==> config.mk <==
export PLATFORM = asap7
export DESIGN_NAME = comparator_bist_driver
export DESIGN_NICKNAME = d
export VERILOG_FILES = /design/src/rtl/comparator_pkg.sv /design/src/rtl/comparator_golden.sv /design/src/rtl/comparator_bist_driver.sv
export SDC_FILE = /design/constraint.sdc
export NUM_CORES = 1
export LEC_CHECK = 0
export BUFFER_PORTS_ARGS = -buffer_cell BUFx4_ASAP7_75t_R
export CORE_ASPECT_RATIO = 0.6
export CORE_MARGIN = 1.5
export CORE_UTILIZATION = 47
export CORNER = WC
export DETAILED_ROUTE_END_ITERATION = 10
export GPL_ROUTABILITY_DRIVEN = 0
export GPL_TIMING_DRIVEN = 1
export PLACE_DENSITY_LB_ADDON = 0.25
export SYNTH_ARGS = -nofsm -noshare
export SYNTH_HDL_FRONTEND = slang
export SYNTH_SLANG_ARGS = --single-unit
==> constraint.sdc <==
# times in ps, capacitances in fF
create_clock -name clk -period 830 [get_ports clk]
set_input_delay 41.5 -clock clk [delete_from_list [all_inputs] [get_ports clk]]
set_output_delay 41.5 -clock clk [all_outputs]
set_load 3 [all_outputs]
==> src/rtl/comparator_pkg.sv <==
// comparator_pkg: shared state encoding, result constants and expected-result helper
package comparator_pkg;
   typedef enum logic [1:0] {IDLE, DRIVE, DONE} state_t;
   localparam logic [2:0] RES_EQ = 3'b100;
   localparam logic [2:0] RES_GT = 3'b010;
   localparam logic [2:0] RES_LT = 3'b001;
   function automatic logic [2:0] expected_result(input logic [7:0] a, input logic [7:0] b);
      return a == b ? RES_EQ : a > b ? RES_GT : RES_LT;
   endfunction
endpackage

==> src/rtl/comparator_golden.sv <==
// comparator_golden: combinational reference producing the expected {eq,gt,lt}
module comparator_golden
   import comparator_pkg::*;
#(
   parameter int WIDTH = 1
) (
   input  logic [WIDTH-1:0] a,
   input  logic [WIDTH-1:0] b,
   output logic [2:0]       res
);
   // operands are zero-extended so the helper sees unsigned values
   always_comb res = expected_result(8'(a), 8'(b));
endmodule

==> src/rtl/comparator_bist_driver.sv <==
// comparator_bist_driver: walks all operand pairs of a comparator and checks its flags
module comparator_bist_driver
   import comparator_pkg::*;
#(
   parameter int WIDTH = 1,
   parameter int LAT   = 0,
   parameter int ERRW  = 16
) (
   input  logic             clk,
   input  logic             rst,
   input  logic             start,
   output logic [WIDTH-1:0] A,
   output logic [WIDTH-1:0] B,
   input  logic             A_eq_B,
   input  logic             A_gt_B,
   input  logic             A_lt_B,
   output logic             busy,
   output logic             done,
   output logic             pass,
   output logic [ERRW-1:0]  err_count,
   output logic [WIDTH-1:0] fail_a,
   output logic [WIDTH-1:0] fail_b
);
   localparam int VW = 2 * WIDTH;
   localparam int SW = $clog2(LAT + 2);
   state_t         state;
   logic [VW-1:0]  vec;
   logic [SW-1:0]  settle;
   logic           fail_seen;
   logic [2:0]     exp_res;
   logic           mismatch;
   logic [ERRW-1:0] err_next;
   assign {A, B} = vec;
   comparator_golden #(.WIDTH(WIDTH)) u_golden (.a(A), .b(B), .res(exp_res));
   // mismatch of the current vector and the saturating error count it would produce
   always_comb begin
      mismatch = {A_eq_B, A_gt_B, A_lt_B} != exp_res;
      err_next = mismatch && !(&err_count) ? err_count + 1'b1 : err_count;
   end
   // run sequencer: start from IDLE/DONE, hold each vector LAT+1 cycles, check on the last
   always_ff @(posedge clk) begin
      if (rst) begin
         state     <= IDLE;
         vec       <= '0;
         settle    <= '0;
         fail_seen <= 1'b0;
         busy      <= 1'b0;
         done      <= 1'b0;
         pass      <= 1'b0;
         err_count <= '0;
         fail_a    <= '0;
         fail_b    <= '0;
      end else begin
         unique case (state)
            IDLE, DONE: begin
               if (start) begin
                  state     <= DRIVE;
                  vec       <= '0;
                  settle    <= '0;
                  fail_seen <= 1'b0;
                  busy      <= 1'b1;
                  done      <= 1'b0;
                  pass      <= 1'b0;
                  err_count <= '0;
                  fail_a    <= '0;
                  fail_b    <= '0;
               end
            end
            DRIVE: begin
               if (settle == SW'(LAT)) begin
                  err_count <= err_next;
                  if (mismatch && !fail_seen) begin
                     fail_seen <= 1'b1;
                     fail_a    <= A;
                     fail_b    <= B;
                  end
                  if (&vec) begin
                     state <= DONE;
                     busy  <= 1'b0;
                     done  <= 1'b1;
                     pass  <= err_next == '0;
                  end else begin
                     vec    <= vec + 1'b1;
                     settle <= '0;
                  end
               end else begin
                  settle <= settle + 1'b1;
               end
            end
            default: state <= IDLE;
         endcase
      end
   end
endmodule

==> impl_metrics.env, run 1 <==
export IMPL_run_status="finished, final reports clean"
export IMPL_yosys_area_top_type="DFFHQNx1"
export IMPL_drive_above_1_share_pct=31.3
export IMPL_syn_avg_cell_area_um2=0.117
export IMPL_synth_warnings=1
export IMPL_leakage_uw=0.409
export IMPL_ys_ff_latch=26
export IMPL_gr_total_overflow=0
export IMPL_tns_ps=0
export IMPL_rsz0062_at_grt="no"
export IMPL_mostFrequentLayoutCells="INVx1, BUFx4, DFFHQNx1, OR3x1"
export IMPL_first_pass_iters=3
export IMPL_post_cts_setup_buffer_count=0
export IMPL_cts_inserted_buffers=3
export IMPL_post_cts_resized=0
export IMPL_required_ps=918
export IMPL_critPathCaptureType="flip-flop"
export IMPL_hold_viol=0
export IMPL_dp_hpwl_um=388
export IMPL_cts_tree="done"
export IMPL_syn_num_nets=218
export IMPL_period_minus_slack_ps=607
export IMPL_fin_skew_ps=8.38
export IMPL_first_global_vias=1668
export IMPL_drt_iter0_drc=24
export IMPL_relSlewSlack_pct=25.0
export IMPL_cp_start_kind="flip-flop"
export IMPL_ys_seq_area_share_pct=30.5
export IMPL_die_area_um2=107
export IMPL_nFillCells=290
export IMPL_htreeDepth=1
export IMPL_arrival_ps=695
export IMPL_grt_usage_pct=5.85
export IMPL_vias_per_cell=7.24
export IMPL_hold_depth=2
export IMPL_final_common_cell="INVx1"
export IMPL_clock_latency_ps=78
export IMPL_clk_pin_slew_ps=69
export IMPL_fp_row_count=20
export IMPL_finalWirelength_um=521
export IMPL_ys_types=28
export IMPL_r2r_cells=8
export IMPL_slew_viol_final=0
export IMPL_synthTopCellsByArea="DFFHQNx1, OR3x1, INVx1"
export IMPL_maxCapViolations=0
export IMPL_fin_crit_sh_pct=73.1
export IMPL_finalSetupViolCount=0
export IMPL_wl_per_cell_um=1.91
export IMPL_synth_top_area_share_pct=30.5
export IMPL_diodes=0
export IMPL_dr_total_vias=1977
export IMPL_syn2layout_area_growth_pct=13.8
export IMPL_critPathMaxFanout=9
export IMPL_root_buffer="BUFx2"
export IMPL_port_buffers=28
export IMPL_path_class="reg -> reg"
export IMPL_ant_nets=0
export IMPL_synth_cells=212
export IMPL_ctsLongestPathBuffers=2
export IMPL_grt_max_degree=19
export IMPL_fmax_mhz=1650
export IMPL_m3WireLength_um=196
export IMPL_fin_util_pct=56.0
export IMPL_fin_nets=241
export IMPL_power_density_nw_per_um2=1860
export IMPL_initial_core_util_pct=49.2
export IMPL_grt_first_pass_wirelength_um=820
export IMPL_die_h_um=8.63
export IMPL_wl_m4_um=65
export IMPL_ir_worst_vdd_mv=0.752
export IMPL_worst_pin_slew_ps=240
export IMPL_drc=0
export IMPL_synth_cell_area_um2=24.8
export IMPL_worstHoldPathType="in -> reg"
export IMPL_io_pins=29
export IMPL_chipWidth_um=12.4
export IMPL_wl_m2_um=246
export IMPL_core_um2=50.4
export IMPL_cts_sinks=26
-- sequential cells by signal, indices dropped and copies added (netlist names) --
name,flops
busy,1
done,1
err_count,16
fail_a,1
fail_b,1
fail_seen,1
pass,1
state,2
vec,2
-- layer usage --
metal  GRT usage, %  vias up  share of wire [%]
M1                -      777                  -
M2             16.5     1043                 47
M3             8.82      140                 38
M4             2.56       17                 12
M5             1.03        0                2.5
M6                0        0                  0
M7                0        -                  0
-- final cells by class --
cell class	count	area (um2)	area share, %
clock buffers	3	0.219	0.774
flip-flops and latches	26	7.58	26.8
well taps	40	1.17	4.13
repair buffers	29	2.93	10.4
multi-input cells	140	14.8	52.5
inverters	35	1.53	5.42
-- timing repair --
item / CTS / global route
hold buffers: 0 / 1
setup endpoints to repair: 0 / 0
endpoints found under the hold margin: 0 / 1
-- critical path, cell delays in order (launching register included) --
cell and delay [ps]:
DFFHQNx1 123, OR4x1 86, OR4x1 97, OR3x1 56, OR3x1 70, XNOR2x1 42
OA211x2 56, OA211x2 54, AO21x1 32
-- worst paths after layout --
path,from,to,slack (ps)
setup / recovery,err_count[0],pass,223
hold / removal,rst,err_count[1],6
setup reg to reg,err_count[0],pass,223
hold reg to reg,done,done,103
-- where the power goes --
| part | switching, uW | total (uW) | leakage, uW | internal, uW |
|---|---|---|---|---|
| clock network | 8.70 | 11.7 | 0.00283 | 2.95 |
| registers | 0.722 | 30.6 | 0.0666 | 29.8 |
| logic | 5.72 | 10.2 | 0.339 | 4.09 |
-- kinds of logic after synthesis --
kind of cell	share of synthesized area (%)
AND/OR/NAND/NOR	31.1
flip-flops	30.5
AO/OA/AOI/OAI	23.4
XOR/XNOR	5.28
buffers and inverters	9.75
-- stage by stage --
stage          total power (uW)  hold WS, ps  instances  worst slack, ps  area (um2)
4_1_cts                    52.3         1.08        272              230        28.2
5_1_grt                    53.5         7.96        273              214        28.3
3_5_place_dp               41.9         95.9        269              231        28.0
2_1_floorplan              40.2         59.4        212              253        24.8
6_report                   52.4         5.87        273              223        28.3
3_3_place_gp               41.8         95.6        269              239        28.0
-- synthesized netlist by cell type, drive strengths merged --
cell type   n
INV        35
OAI22       4
AND5        1
BUF        11
AO21       11
AO32        1
AND4        1
AND2        8
OR5         6
NAND2       4
AND3        5
OR2         4
AO221       2
DFFHQN     26
OR4         9
OA211       9
OAI21       2
AOI21       7
XNOR2       8
AOI22       1
AOI211      1
NOR3        5
NOR2       14
OR3        23
OA21       14
No activity file was read; power rests on OpenSTA's default activity.
==> inputs of run 2 (changes only) <==
- clock period: 830 -> 490 ps (I/O delays scaled with it)
==> run 2 against run 1 <==
Net effect:
- the flow now finishes with violations (setup timing)
- critical endpoint unchanged
- clock skew down 0.80 ps
- clock power grew 96%
- final area is 14% higher
- largest cell class unchanged
- sequential cell count unchanged
- sequential share of layout area down 3.2 points
- largest power group unchanged
- register-to-register slack got worse by 270 ps
==> impl_metrics.env, run 2 (same netlist as run 1, synthesis figures left out) <==
export IMPL_run_status="finished, violations left"
export IMPL_failed_checks="setup timing"
export IMPL_fin_crit_sh_pct=109
export IMPL_port_buffers=28
export IMPL_ctsLongestPathBuffers=2
export IMPL_hold_viol=0
export IMPL_cts_sinks=26
export IMPL_leakage_uw=0.492
export IMPL_critPathMaxFanout=5
export IMPL_drc=0
export IMPL_tns_ps=-189
export IMPL_first_global_vias=1980
export IMPL_vias_per_cell=6.94
export IMPL_mostFrequentLayoutCells="BUFx2, INVx1, BUFx4, DFFHQNx1, OR3x1"
export IMPL_syn2layout_area_growth_pct=29.2
export IMPL_fp_row_count=20
export IMPL_period_minus_slack_ps=534
export IMPL_slew_viol_final=0
export IMPL_worst_pin_slew_ps=119
export IMPL_finalWirelength_um=568
export IMPL_fin_skew_ps=7.58
export IMPL_nFillCells=306
export IMPL_initial_core_util_pct=49.2
export IMPL_grt_first_pass_wirelength_um=911
export IMPL_core_um2=50.4
export IMPL_clk_pin_slew_ps=70
export IMPL_worstHoldPathType="in -> reg"
export IMPL_grt_max_degree=19
export IMPL_final_common_cell="BUFx2"
export IMPL_cts_tree="done"
export IMPL_ant_nets=0
export IMPL_finalPower_uw=94.3
export IMPL_ir_worst_vdd_mv=1.56
export IMPL_place_inst=306
export IMPL_finalSetupViolCount=8
export IMPL_largest_register="err_count"
export IMPL_fin_cells=319
export IMPL_root_buffer="BUFx2"
export IMPL_path_class="reg -> reg"
export IMPL_wl_per_cell_um=1.78
export IMPL_die_h_um=8.63
export IMPL_dp_hpwl_um=432
export IMPL_maxCapViolations=0
export IMPL_fmax_mhz=1870
export IMPL_drive_above_1_share_pct=43.7
export IMPL_grt_usage_pct=6.44
export IMPL_dr_total_vias=2213
export IMPL_cp_start_kind="flip-flop"
export IMPL_htreeDepth=1
export IMPL_fin_nets=286
export IMPL_reg_largest_list="err_count: 16 flops, state: 2 flops, vec: 2 flops"
export IMPL_r2r_setup_slack_ps=-44
export IMPL_first_pass_iters=3
export IMPL_worstPathCellList="OR4x1 > OR4x1 > OR4x1 > OR3x1 > XNOR2x1 > OA211x2 > OA211x2 > AO21x1"
export IMPL_clock_latency_ps=77
export IMPL_rsz0062_at_grt="yes"
export IMPL_dpl_worst_slack_ps=-49.2
export IMPL_diodes=0
export IMPL_cts_inserted_buffers=3
export IMPL_die_area_um2=107
export IMPL_slowest_delay_ps=94
export IMPL_chipWidth_um=12.4
export IMPL_path_common_cell="OR4x1"
export IMPL_gr_total_overflow=0
export IMPL_crit_path_top_delay_cell="DFFHQNx1"
export IMPL_power_density_nw_per_um2=2940
export IMPL_io_pins=29
export IMPL_layout_setup_ws_ps=-43.6
export IMPL_critPathCaptureType="flip-flop"
export IMPL_drt_iter0_drc=55
export IMPL_path_buf_inv=0
export IMPL_required_ps=576
export IMPL_arrival_ps=620
export IMPL_cpLargestDelayFamily="simple AND/OR/NAND/NOR gates"
export IMPL_largest_reg_flops=16
export IMPL_relSlewSlack_pct=62.7
## run 2: layout make-up
class                   instances  area (um2)  share of cell area, %
clock buffers                   4       0.335                   1.05
inverters                      35        1.55                   4.82
well taps                      40        1.17                   3.64
flip-flops and latches         26        7.58                   23.6
repair buffers                 74        6.34                   19.8
multi-input cells             140        15.1                   47.1
## run 2: worst reg2reg max path, stage by stage (launching register included)
cell	delay, ps
DFFHQNx1	94
OR4x1	71
OR4x1	78
OR4x1	65
OR3x1	52
XNOR2x1	37
OA211x2	55
OA211x2	57
AO21x1	34
## run 2: worst paths after layout
| check | from | to | cells after the start |
|---|---|---|---|
| worst max-delay path | err_count[3] | pass | 8 |
| worst max register to register | err_count[3] | pass | 8 |
| worst min register to register | done | done | 2 |
| worst min-delay path | rst | err_count[1] | 3 |
## run 2: per-layer routing
| layer | global-route usage, % | wire length, um |
|---|---|---|
| M2 | 15.9 | 243 |
| M3 | 11.5 | 247 |
| M4 | 2.45 | 61 |
| M5 | 1.69 | 15 |
| M6 | 0 | 0 |
| M7 | 0 | 0 |
## run 2: power by group
group / total (uW) / switching [uW] / internal, uW / leakage (uW)
Clock: 22.9 / 15.1 / 7.86 / 0.00471
Combinational: 20.1 / 10.9 / 8.75 / 0.421
Sequential: 51.3 / 0.667 / 50.5 / 0.0666
Total: 94.3 / 26.7 / 67.2 / 0.492
## run 2: per-stage QoR
| stage | cell area [um2] | util (%) | hold slack [ps] |
|---|---|---|---|
| final | 32.1 | 63.6 | 12.6 |
| after global routing | 32.1 | 63.6 | 12.4 |
| after CTS | 31.8 | 63.1 | 11.8 |
| after detailed placement | 30.7 | 60.9 | 80.7 |
| after global placement | 30.7 | 60.9 | 78.2 |
| after floorplan | 25.0 | - | 42.4 |
## run 2: what timing repair did
action	CTS	global route
hold endpoints to repair	15	0
pin swaps	11	7
setup buffers	6	1
endpoints found under the setup margin	6	15
hold buffers	3	0
resized for setup	6	3
==> inputs of run 3 (changes only) <==
- SETUP_SLACK_MARGIN: unset -> 30.0
- SLEW_MARGIN: unset -> 30
==> run 3 against run 2 <==
Net effect:
- the flow still finishes with violations (setup timing)
- non-clock buffer count is 1 higher
- via count is 0.99% lower
- clock power is 6% lower
==> impl_metrics.env, run 3 (same netlist as run 1, synthesis figures left out) <==
export IMPL_dr_total_vias=2191
export IMPL_p_comb_share_pct=21.9
export IMPL_p_switching_uw=27.5
export IMPL_die_area_um2=107
export IMPL_run_status="finished, violations left"
export IMPL_path_class="reg -> reg"
export IMPL_chipWidth_um=12.4
export IMPL_clock_latency_ps=79
export IMPL_drt_iter0_drc=58
export IMPL_largest_register="err_count"
export IMPL_dp_hpwl_um=439
export IMPL_cp_start_kind="flip-flop"
export IMPL_drc=0
export IMPL_vias_per_cell=6.85
export IMPL_initial_core_util_pct=49.2
export IMPL_design_area_um2=32.3
export IMPL_fin_nets=287
export IMPL_finalSetupViolCount=5
export IMPL_ctsLongestPathBuffers=2
export IMPL_maxCapViolations=0
export IMPL_layout_setup_ws_ps=-36.5
export IMPL_first_pass_iters=4
export IMPL_required_ps=578
export IMPL_fin_skew_ps=8.51
export IMPL_power_density_nw_per_um2=2890
export IMPL_finalWirelength_um=572
export IMPL_cts_tree="done"
export IMPL_clk_pin_slew_ps=71
export IMPL_first_global_vias=1961
export IMPL_m3WireLength_um=245
export IMPL_mostFrequentLayoutCells="BUFx2, INVx1, BUFx4, DFFHQNx1, OR3x1"
export IMPL_grt_first_pass_wirelength_um=918
export IMPL_rsz0062_at_grt="yes"
export IMPL_drive_above_1_share_pct=43.9
export IMPL_fp_row_count=20
export IMPL_swShare_pct=29.5
export IMPL_diodes=0
export IMPL_r2r_setup_slack_ps=-36
export IMPL_worst_pin_slew_ps=127
export IMPL_leakage_uw=0.502
export IMPL_fin_crit_sh_pct=107
export IMPL_wl_m2_um=230
export IMPL_wl_per_cell_um=1.79
export IMPL_internal_power_uw=65.2
export IMPL_critPathMaxFanout=6
export IMPL_final_common_cell="BUFx2"
export IMPL_dpl_worst_slack_ps=-30.4
export IMPL_critPathCaptureType="flip-flop"
export IMPL_worstHoldPathType="in -> reg"
export IMPL_whs_ps=10.8
export IMPL_wl_m4_um=80
export IMPL_root_buffer="BUFx2"
export IMPL_io_pins=29
export IMPL_die_h_um=8.63
export IMPL_ant_nets=0
export IMPL_cts_sinks=26
export IMPL_largest_reg_flops=16
export IMPL_hold_viol=0
export IMPL_grt_usage_pct=6.50
export IMPL_reg_largest_list="err_count: 16 flops, state: 2 flops, vec: 2 flops"
export IMPL_p_seq_share_pct=55.1
export IMPL_relSlewSlack_pct=60.3
export IMPL_syn2layout_area_growth_pct=29.9
export IMPL_gr_total_overflow=0
export IMPL_arrival_ps=615
export IMPL_ir_worst_vdd_mv=1.19
export IMPL_fmax_mhz=1900
export IMPL_htreeDepth=1
export IMPL_failed_checks="setup timing"
export IMPL_cts_inserted_buffers=3
export IMPL_fin_util_pct=63.9
export IMPL_pwr_share_clk_pct=23.1
export IMPL_place_area_um2=30.9
export IMPL_period_minus_slack_ps=526
export IMPL_core_um2=50.4
export IMPL_port_buffers=28
export IMPL_grt_max_degree=19
export IMPL_slew_viol_final=0
[run 3: changes by cell type in the layout (fill, tap and decap cells not counted)]
cell / delta
BUFx4f: -1
INVx3: +1
BUFx6f: +2
BUFx2: -1
[run 3: power by group through the flow]
stage | registers, uW | logic [uW] | clock network [uW]
2_1_floorplan | 53.4 | 15.3 | 0
3_3_place_gp | 53.3 | 19.3 | 0
3_5_place_dp | 53.3 | 19.3 | 0
4_1_cts | 51.3 | 19.9 | 21.9
5_1_grt | 51.4 | 21.4 | 23.1
6_report | 51.3 | 20.4 | 21.5
[run 3: cell type report]
class,count,area [um2]
fillers,295,18.2
multi-input cells,140,15.1
flip-flops and latches,26,7.58
repair buffers,75,6.56
inverters,35,1.55
well taps,40,1.17
clock buffers,3,0.219
clock inverters,1,0.0729
[run 3: timing repair]
item / in CTS / in global routing
endpoints found under the hold margin: 15 / 0
hold buffers: 3 / 0
setup buffers: 3 / 3
endpoints found under the setup margin: 14 / 19
resized for setup: 6 / 5
pin swaps: 6 / 7
[run 3: layer usage]
layer	GRT usage [%]	vias to the layer above	part of all wire, %
M1	-	868	-
M4	2.75	19	14
M3	11.0	161	43
M2	16.8	1143	40
M6	0	0	0
M5	1.42	0	2.6
M7	0	-	0
[run 3: path summary, 6_finish.rpt]
check                             startpoint           end  depth (start not counted)
worst min-delay path                     rst  err_count[1]                          3
worst min register to register          done          done                          2
worst max register to register  err_count[1]          pass                          8
worst max-delay path            err_count[1]          pass                          8
[run 3: worst max-delay path, cell delays in order, from the launching register on]
cell,delay (ps)
DFFHQNx1,94
OR4x1,67
OR4x1,81
OR4x1,65
OR3x1,50
XNOR2x1,35
OA211x2,55
OA211x2,57
AO21x1,32
[run 3: metrics by stage]
step                instances  total power [uW]  setup TNS [ps]
floorplan                 212              68.6            -115
CTS                       317              93.0           -85.4
global placement          307              72.6           -25.7
finish                    320              93.2            -132
detailed placement        307              72.6           -31.1
global route              320              95.8            -172
